### config.mk
export PLATFORM = ihp-sg13g2
export DESIGN_NAME = reorder_buffer
export DESIGN_NICKNAME = d
export VERILOG_FILES = /design/src/rtl/reorder_buffer_pkg.sv /design/src/rtl/reorder_buffer.sv
export SDC_FILE = /design/constraint.sdc
export NUM_CORES = 2
export LEC_CHECK = 0
export BUFFER_PORTS_ARGS = -buffer_cell sg13g2_buf_2
export CAP_MARGIN = 20
export CORE_MARGIN = 24
export CORE_UTILIZATION = 65
export CTS_CLUSTER_SIZE = 8
export DETAILED_ROUTE_END_ITERATION = 16
export GPL_TIMING_DRIVEN = 0
export PLACE_DENSITY = 0.84
export SYNTH_ARGS = -nofsm -noshare
export SYNTH_HDL_FRONTEND = slang
export SYNTH_SLANG_ARGS = --single-unit
### constraint.sdc
create_clock -name clk -period 4.11 [get_ports clk]
set_input_delay 0.6165 -clock clk [delete_from_list [all_inputs] [get_ports clk]]
set_output_delay 0.6165 -clock clk [all_outputs]
set_load 0.01 [all_outputs]
### src/rtl/reorder_buffer_pkg.sv
// Shared widths and the per-entry record for the reorder buffer.
package reorder_buffer_pkg;
  localparam int RRF_ENT_NUM     = 32;
  localparam int RRF_ENT_SEL     = 5;
  localparam int RV32_ARF_SEL    = 5;
  localparam int RV32_DATA_WIDTH = 32;

  typedef struct packed {
    logic                       valid;
    logic                       done;
    logic                       rd_wr_en;
    logic [RV32_ARF_SEL-1:0]    rd_addr;
    logic [RV32_DATA_WIDTH-1:0] data;
  } rob_ent_t;
endpackage

### src/rtl/reorder_buffer.sv
// In-order retirement buffer: dual dispatch allocate, dual writeback complete,
// dual in-order commit from the head into the ARF.
module reorder_buffer
  import reorder_buffer_pkg::*;
#(
  parameter int ENT_NUM = RRF_ENT_NUM,
  parameter int ENT_SEL = RRF_ENT_SEL
) (
  input  logic                       clk,
  input  logic                       rst_n,
  input  logic                       i_flush,
  input  logic                       i_dp_vld_1,
  input  logic                       i_dp_vld_2,
  input  logic                       i_dp_rd_wr_en_1,
  input  logic                       i_dp_rd_wr_en_2,
  input  logic [RV32_ARF_SEL-1:0]    i_dp_rd_wr_addr_1,
  input  logic [RV32_ARF_SEL-1:0]    i_dp_rd_wr_addr_2,
  output logic                       o_dp_alloc_rdy,
  output logic [ENT_SEL-1:0]         o_dp_ptr_1,
  output logic [ENT_SEL-1:0]         o_dp_ptr_2,
  input  logic                       i_wb_vld_1,
  input  logic                       i_wb_vld_2,
  input  logic [ENT_SEL-1:0]         i_wb_rrftag_1,
  input  logic [ENT_SEL-1:0]         i_wb_rrftag_2,
  input  logic [RV32_DATA_WIDTH-1:0] i_wb_data_1,
  input  logic [RV32_DATA_WIDTH-1:0] i_wb_data_2,
  output logic                       o_com_vld_1,
  output logic                       o_com_vld_2,
  output logic                       o_com_rd_wr_en_1,
  output logic                       o_com_rd_wr_en_2,
  output logic [RV32_ARF_SEL-1:0]    o_com_rd_wr_addr_1,
  output logic [RV32_ARF_SEL-1:0]    o_com_rd_wr_addr_2,
  output logic [RV32_DATA_WIDTH-1:0] o_com_rd_wr_data_1,
  output logic [RV32_DATA_WIDTH-1:0] o_com_rd_wr_data_2
);

  // ENT_NUM is a power of two, so plain truncating add gives the wrap.
  function automatic logic [ENT_SEL-1:0] ptr_add(input logic [ENT_SEL-1:0] p,
                                                 input logic [1:0]         n);
    return p + ENT_SEL'(n);
  endfunction

  rob_ent_t           ent_q [ENT_NUM];
  rob_ent_t           ent_d [ENT_NUM];
  logic [ENT_SEL-1:0] head_q, head_d, tail_q, tail_d;
  logic [ENT_SEL:0]   count_q, count_d;

  logic               alloc_rdy, alloc_1, alloc_2, com_1, com_2;
  logic [ENT_SEL-1:0] head_1, tail_1;
  logic [1:0]         n_alloc, n_com;

  always_comb begin
    ent_d     = ent_q;
    alloc_rdy = count_q <= (ENT_SEL+1)'(ENT_NUM - 2);
    alloc_1   = i_dp_vld_1 & alloc_rdy;
    alloc_2   = i_dp_vld_2 & alloc_1;
    head_1    = ptr_add(head_q, 2'd1);
    tail_1    = ptr_add(tail_q, 2'd1);
    com_1     = (count_q != '0) & ent_q[head_q].valid & ent_q[head_q].done;
    com_2     = com_1 & ent_q[head_1].valid & ent_q[head_1].done;
    n_alloc   = {1'b0, alloc_1} + {1'b0, alloc_2};
    n_com     = {1'b0, com_1} + {1'b0, com_2};

    // Port 2 is applied last so it wins a same-tag collision.
    if (i_wb_vld_1 && ent_q[i_wb_rrftag_1].valid) begin
      ent_d[i_wb_rrftag_1].done = 1'b1;
      ent_d[i_wb_rrftag_1].data = i_wb_data_1;
    end
    if (i_wb_vld_2 && ent_q[i_wb_rrftag_2].valid) begin
      ent_d[i_wb_rrftag_2].done = 1'b1;
      ent_d[i_wb_rrftag_2].data = i_wb_data_2;
    end

    if (com_1) begin
      ent_d[head_q].valid = 1'b0;
      ent_d[head_q].done  = 1'b0;
    end
    if (com_2) begin
      ent_d[head_1].valid = 1'b0;
      ent_d[head_1].done  = 1'b0;
    end

    // Allocation comes after writeback so a same-cycle writeback is discarded.
    if (alloc_1) begin
      ent_d[tail_q].valid    = 1'b1;
      ent_d[tail_q].done     = 1'b0;
      ent_d[tail_q].rd_wr_en = i_dp_rd_wr_en_1;
      ent_d[tail_q].rd_addr  = i_dp_rd_wr_addr_1;
    end
    if (alloc_2) begin
      ent_d[tail_1].valid    = 1'b1;
      ent_d[tail_1].done     = 1'b0;
      ent_d[tail_1].rd_wr_en = i_dp_rd_wr_en_2;
      ent_d[tail_1].rd_addr  = i_dp_rd_wr_addr_2;
    end

    head_d  = ptr_add(head_q, n_com);
    tail_d  = ptr_add(tail_q, n_alloc);
    count_d = count_q + (ENT_SEL+1)'(n_alloc) - (ENT_SEL+1)'(n_com);

    if (i_flush) begin
      for (int i = 0; i < ENT_NUM; i++) begin
        ent_d[i].valid = 1'b0;
        ent_d[i].done  = 1'b0;
      end
      head_d  = '0;
      tail_d  = '0;
      count_d = '0;
    end
  end

  always_ff @(posedge clk or negedge rst_n) begin
    if (!rst_n) begin
      for (int i = 0; i < ENT_NUM; i++) ent_q[i] <= '0;
      head_q  <= '0;
      tail_q  <= '0;
      count_q <= '0;
    end else begin
      for (int i = 0; i < ENT_NUM; i++) ent_q[i] <= ent_d[i];
      head_q  <= head_d;
      tail_q  <= tail_d;
      count_q <= count_d;
    end
  end

  assign o_dp_alloc_rdy     = alloc_rdy;
  assign o_dp_ptr_1         = tail_q;
  assign o_dp_ptr_2         = tail_1;
  assign o_com_vld_1        = com_1;
  assign o_com_vld_2        = com_2;
  assign o_com_rd_wr_en_1   = com_1 & ent_q[head_q].rd_wr_en;
  assign o_com_rd_wr_en_2   = com_2 & ent_q[head_1].rd_wr_en;
  assign o_com_rd_wr_addr_1 = ent_q[head_q].rd_addr;
  assign o_com_rd_wr_addr_2 = ent_q[head_1].rd_addr;
  assign o_com_rd_wr_data_1 = ent_q[head_q].data;
  assign o_com_rd_wr_data_2 = ent_q[head_1].data;

endmodule

Word-level counts from Yosys, hierarchy flattened. Index checks and enable logic that the tools add are counted. W data, S select, Z words.

Word-level logic and storage cells: 308. Bits of input ports: 93. Bits in registers: 1296. Output and inout bits: 89.

Order comparisons: 13. Reductions and logical operators: 9. $add $sub $neg: 8. Bitwise logic cells: 14. Mux-type cells: 101.

Operators with widths (number): $bwmux W1280 (16); $mux W1280 (6); $demux W40 S5 (16); $bmux W40 S5 (4); $mux W40 (12); $mux W39 (6); $mux W38 (2); $mux W37 (2); $mux W2 (32); $mux W32 (2); $ge A6 B6 Y1 const B (6); $lt A6 B1 Y1 const B (6); $not A5 Y6 (6); $add A5 B1 Y5 const B (2); $add A5 B2 Y5 (2); $mux W5 (2); $and A1 B1 Y1 (8); $logic_and A1 B1 Y1 (8); $add A6 B2 Y6 (1); $le A6 B5 Y1 const B (1); $mux W6 (1); $reduce_bool A6 Y1 (1); $sub A6 B2 Y6 (1); $add A1 B1 Y2 (2).

Longest topological paths before layout.
Word-level depth: 28. Gate-level depth with buffers: 18. Depth with buffers taken out: 12.

Worst setup path before layout. No wires, ideal clock.

Kind: register to output. Start: reg head_q[1]. End: out o_com_rd_wr_addr_1[1]. Path slack: 1.750 ns. Stages on the path, launching flop included: 12. Path buffers: 8. Required time: 3.493 ns. Data arrival time: 1.744 ns. Cell sequence: dfrbpq_1 -> buf_8 -> buf_16 -> buf_8 -> buf_8 -> buf_2 -> buf_2 -> buf_2 -> buf_1 -> mux4_1 -> a22oi_1 -> nand4_1.

Longest elaborated chain between the ends: 4.

RTL lines: start, declared (RTL line reorder_buffer.sv:45) `logic [ENT_SEL-1:0] head_q, head_d, tail_q, tail_d;`; start signal, assigned (RTL line reorder_buffer.sv:115) `head_q <= '0;`; start signal, assigned (RTL line reorder_buffer.sv:120) `head_q <= head_d;`; $not A5 Y6 (implied by the code) (RTL line reorder_buffer.sv:133) `assign o_com_rd_wr_addr_1 = ent_q[head_q].rd_addr;`; $bmux W40 S5 (RTL line reorder_buffer.sv:133); $mux W40; $mux W40 (implied by the code) (RTL line reorder_buffer.sv:133); end, declared (RTL line reorder_buffer.sv:31) `output logic [RV32_ARF_SEL-1:0] o_com_rd_wr_addr_1,`.

No other way between the ends. The select of a mux whose other input is x is not followed.

Worst setup path after layout.
Start: reg head_q[0]. End: out o_com_rd_wr_data_2[3].

Longest elaborated chain between the ends: 5.

RTL lines: $add A5 B1 Y5 (RTL line reorder_buffer.sv:40) `return p + ENT_SEL'(n);`; $not A5 Y6 (implied by the code) (RTL line reorder_buffer.sv:136) `assign o_com_rd_wr_data_2 = ent_q[head_1].data;`; $bmux W40 S5 (RTL line reorder_buffer.sv:136); $mux W40 (implied by the code) (2 in series) (RTL line reorder_buffer.sv:136); end, declared (RTL line reorder_buffer.sv:34) `output logic [RV32_DATA_WIDTH-1:0] o_com_rd_wr_data_2`.

No other way between the ends. The select of a mux whose other input is x is not followed.

==> impl_metrics.py <==
metrics = {
    "final_layout": {
        "layoutNonFillerInstCount": 8972,
        "drive_gt1_share_pct": 11.5,
        "fin_nets": 9052,
        "area_delta_synth_final_pct": 12.6,
    },
    "clocking": {
        "ctsHtreeMaxLevel": 5,
        "clockRootBuffer": "buf_16",
        "cts_max_path_buffers": 4,
        "cts_setup_buffers": 0,
        "clk_latency_ns": 0.46,
        "cts_sinks": 1296,
        "clk_pin_slew_ns": 0.02,
        "cts_tree": "done",
        "cts_hold_buf": 0,
        "cts_made_buffers": 211,
    },
    "synth": {
        "syn_nets": 7748,
        "muxShareOfSynthArea_pct": 35.1,
        "ys_seq_area_share_pct": 41.6,
        "ys_warn_count": 1,
        "postSynthAreaPerCell_um2": 19.9,
        "syn_inst": 7655,
        "synth_most_common_cell": "mux2_1",
        "synth_top_area_share_pct": 41.6,
        "synth_comb_area_leader": "multiplexers",
        "synth_compound_area_share_pct": 8.29,
        "syn-cell-area_um2": 153000,
        "yosys.area_share.simple_pct": 7.80,
        "synth-xor-area-share_pct": 0.162,
        "synth_common_cells": "mux2_1 (1814), dfrbpq_1 (1296), buf_1 (592)",
        "ys_types": 37,
        "ys_top_cells_by_area": "dfrbpq_1 (42%), mux2_1 (22%), mux4_1 (14%)",
        "synth_flop_cell": "dfrbpq_1",
        "yosysTopAreaCell": "dfrbpq_1",
        "ys_ff_latch": 1296,
    },
    "die": {
        "die-width_um": 533,
        "num_rows": 127,
        "start_util_pct": 65.7,
        "dieArea_um2": 284000,
        "core-area_um2": 233000,
        "nWellTaps": 0,
        "die_h_um": 533,
        "io_pins": 182,
    },
    "critical_path": {
        "crit_top_cell": "buf_2",
        "r2r_setup_slack_ns": 0.61,
        "cp_max_fo": 8,
        "cp_cell_sequence": "buf_8 -> nand3_1 -> buf_8 -> xor2_1 -> nor2_1 -> buf_4 -> buf_1 -> buf_2 -> buf_1 -> buf_2 -> a22oi_1 -> nand2_1 -> buf_2",
        "slowest_delay_ns": 0.51,
        "startpoint_type": "flip-flop",
        "cp.arrival_ns": 3.73,
        "path_buf_inv": 8,
        "cp-end-kind": "output pin",
        "required_ns": 3.49,
        "crit_type": "reg2out",
        "crit_family": "buffers and inverters",
        "cpMaxStageDelayCell": "buf_2",
    },
    "place": {
        "dp_hpwl_um": 592000,
        "dp_cells": 8747,
        "place_ws_ns": -1.29,
        "portBuffers": 94,
        "place.gp.congestion": 0.779,
    },
    "grt": {
        "grt.overflow.total": 0,
        "grt_antenna_before_repair": 11,
        "grt_max_degree": 17,
        "grt_pass1_vias": 80287,
        "grt_usage_pct": 34.0,
        "grt_pass1_wl_um": 974000,
    },
    "detailed_routing": {
        "first_pass_iters": 14,
        "via_per_inst": 10.7,
        "ant_nets": 0,
        "drt_wl_total_um": 784000,
        "drc": 0,
        "drt_iter0_drc": 21796,
        "dr_total_vias": 95813,
        "wl_per_cell_um": 87.4,
    },
    "timing": {
        "fin_ws_ns": -0.240,
        "hold_viol_final": 0,
        "slew_headroom_pct": 57.7,
        "drv_slew": 0,
        "timing.final.crit_share_pct": 106,
        "worst_slew_pin_slew_ns": 1.06,
        "worst_hold_slack_ns": 0.295,
        "period_needed_ns": 4.35,
        "fmax_mhz": 230,
        "drv_fanout": 1,
        "fin_worst_skew_ns": 0.0171,
        "finalSetupViolations": 47,
    },
    "outcome": {
        "failed_checks": "max-fanout violations, negative setup slack",
        "outcome": "finished, violations left",
    },
    "power": {
        "net-switching-power_w": 0.00596,
        "pwr-share-clk_pct": 36.8,
        "pwr-share-seq_pct": 56.5,
        "combinationalPowerShare_pct": 6.7,
        "p_per_area_nw_per_um2": 188,
        "p_leak_nw": 5190,
        "p_int_w": 0.0263,
        "switching_share_pct": 18.5,
        "ir_drop_uv": 5670,
    },
    "job": {
        "maxCapViolations": 0,
    },
    "worst_hold_path": {
        "hold_path_class": "reg2reg",
    },
}
-- per-layer routing --
layer	share of wire (%)	up-vias	global-route usage [%]	wire [um]
Metal1	-	32010	-	-
Metal2	27	42002	54.5	213000
Metal3	34	13811	47.5	266000
Metal4	26	7990	26.2	201000
Metal5	13	-	9.93	105000
-- worst paths after layout --
| path | to | cells after the start | startpoint |
|---|---|---|---|
| max | o_com_rd_wr_data_2[3] | 13 | head_q[0]$_DFF_PN0_ |
| min | ent_q[915]$_DFF_PN0_ | 2 | ent_q[915]$_DFF_PN0_ |
| max reg2reg | ent_q[977]$_DFF_PN0_ | 14 | ent_q[879]$_DFF_PN0_ |
| min reg2reg | ent_q[915]$_DFF_PN0_ | 2 | ent_q[915]$_DFF_PN0_ |
| max in group asynchronous | ent_q[95]$_DFF_PN0_ | 7 | rst_n |
| min in group asynchronous | head_q[3]$_DFF_PN0_ | 3 | rst_n |
-- stage by stage --
stage / power (W) / instance area, um^2 / util (%) / setup TNS [ns]
after floorplan: 0.0194 / 153000 / - / 0
after CTS: 0.0317 / 172000 / 73.8 / -0.0581
final: 0.0323 / 172000 / 73.9 / -5.57
after global routing: 0.0324 / 172000 / 73.9 / -0.236
after detailed placement: 0.0203 / 161000 / 69.1 / -44.44
after global placement: 0.0209 / 154000 / 66.0 / -
-- cell families (layout without fill, tap and decap cells) --
group / after synthesis / count (layout)
mux: 2356 / 2356
simple gates: 1444 / 1444
compound gates: 1311 / 1311
flops: 1296 / 1296
buf+inv: 1231 / 2535
xor+xnor: 17 / 17
other cells: 0 / 13
-- registers in the layout (all words and copies together), names as in the netlist --
| name | cells |
|---|---|
| head_q | 5 |
| ent_q | 1280 |
| o_dp_ptr_1 | 5 |
| count_q | 6 |
-- cells in the final DEF (no fill, tap or decap), types with 2 or more instances in the layout --
master,n
xnor2_1,13
nor4_1,30
buf_4,230
xor2_1,4
nor2b_1,357
nor3_1,64
buf_1,1376
nand4_1,42
nor2_1,273
a221oi_1,13
antennanp,13
and2_1,57
inv_1,141
nand2b_1,26
nand3b_1,6
nor2b_2,2
mux2_1,1814
nand2_1,512
or2_1,19
a21oi_1,486
buf_16,214
buf_2,501
and4_1,3
nand3_1,41
o21ai_1,437
a21o_1,10
mux4_1,542
dfrbpq_1,1296
nor4_2,2
a22oi_1,364
and3_1,4
nor3_2,2
buf_8,63
inv_2,9
-- what timing repair did --
action | 4_1_cts | 5_1_grt
setup endpoints to repair | 77 | 71
pin swaps | 11 | 8
gates resized for setup | 311 | 59
cloned | 0 | 0
-- cell type report --
| class | count | area [um^2] |
|---|---|---|
| buffer | 1079 | 10200 |
| multi-input combinational | 5128 | 78400 |
| timing repair buffer | 1092 | 9210 |
| antenna | 13 | 70.8 |
| clock buffer | 213 | 9660 |
| sequential | 1296 | 63500 |
| fill | 8855 | 60600 |
| inverter | 151 | 844 |
-- worst reg2reg max path, stage delays in order, from the launching register on --
cell and delay (ns):
dfrbpq_1 0.19, buf_1 0.20, mux4_1 0.24, a22oi_1 0.08
nand4_1 0.08, and3_1 0.13, buf_2 0.11, nand2_1 0.12
nor2_1 0.12, buf_4 0.14, buf_1 0.52, buf_2 0.37
buf_1 0.63, a21oi_1 0.26, a21oi_1 0.16
-- power by group through the flow --
stage,clock network (W),registers [W],logic (W)
after floorplan,0,0.0182,0.00125
after global placement,0,0.0192,0.00176
after detailed placement,0,0.0183,0.00199
after CTS,0.0115,0.0182,0.00203
after global routing,0.0119,0.0182,0.00221
final,0.0119,0.0182,0.00217
(Power assumes the default switching activity.)
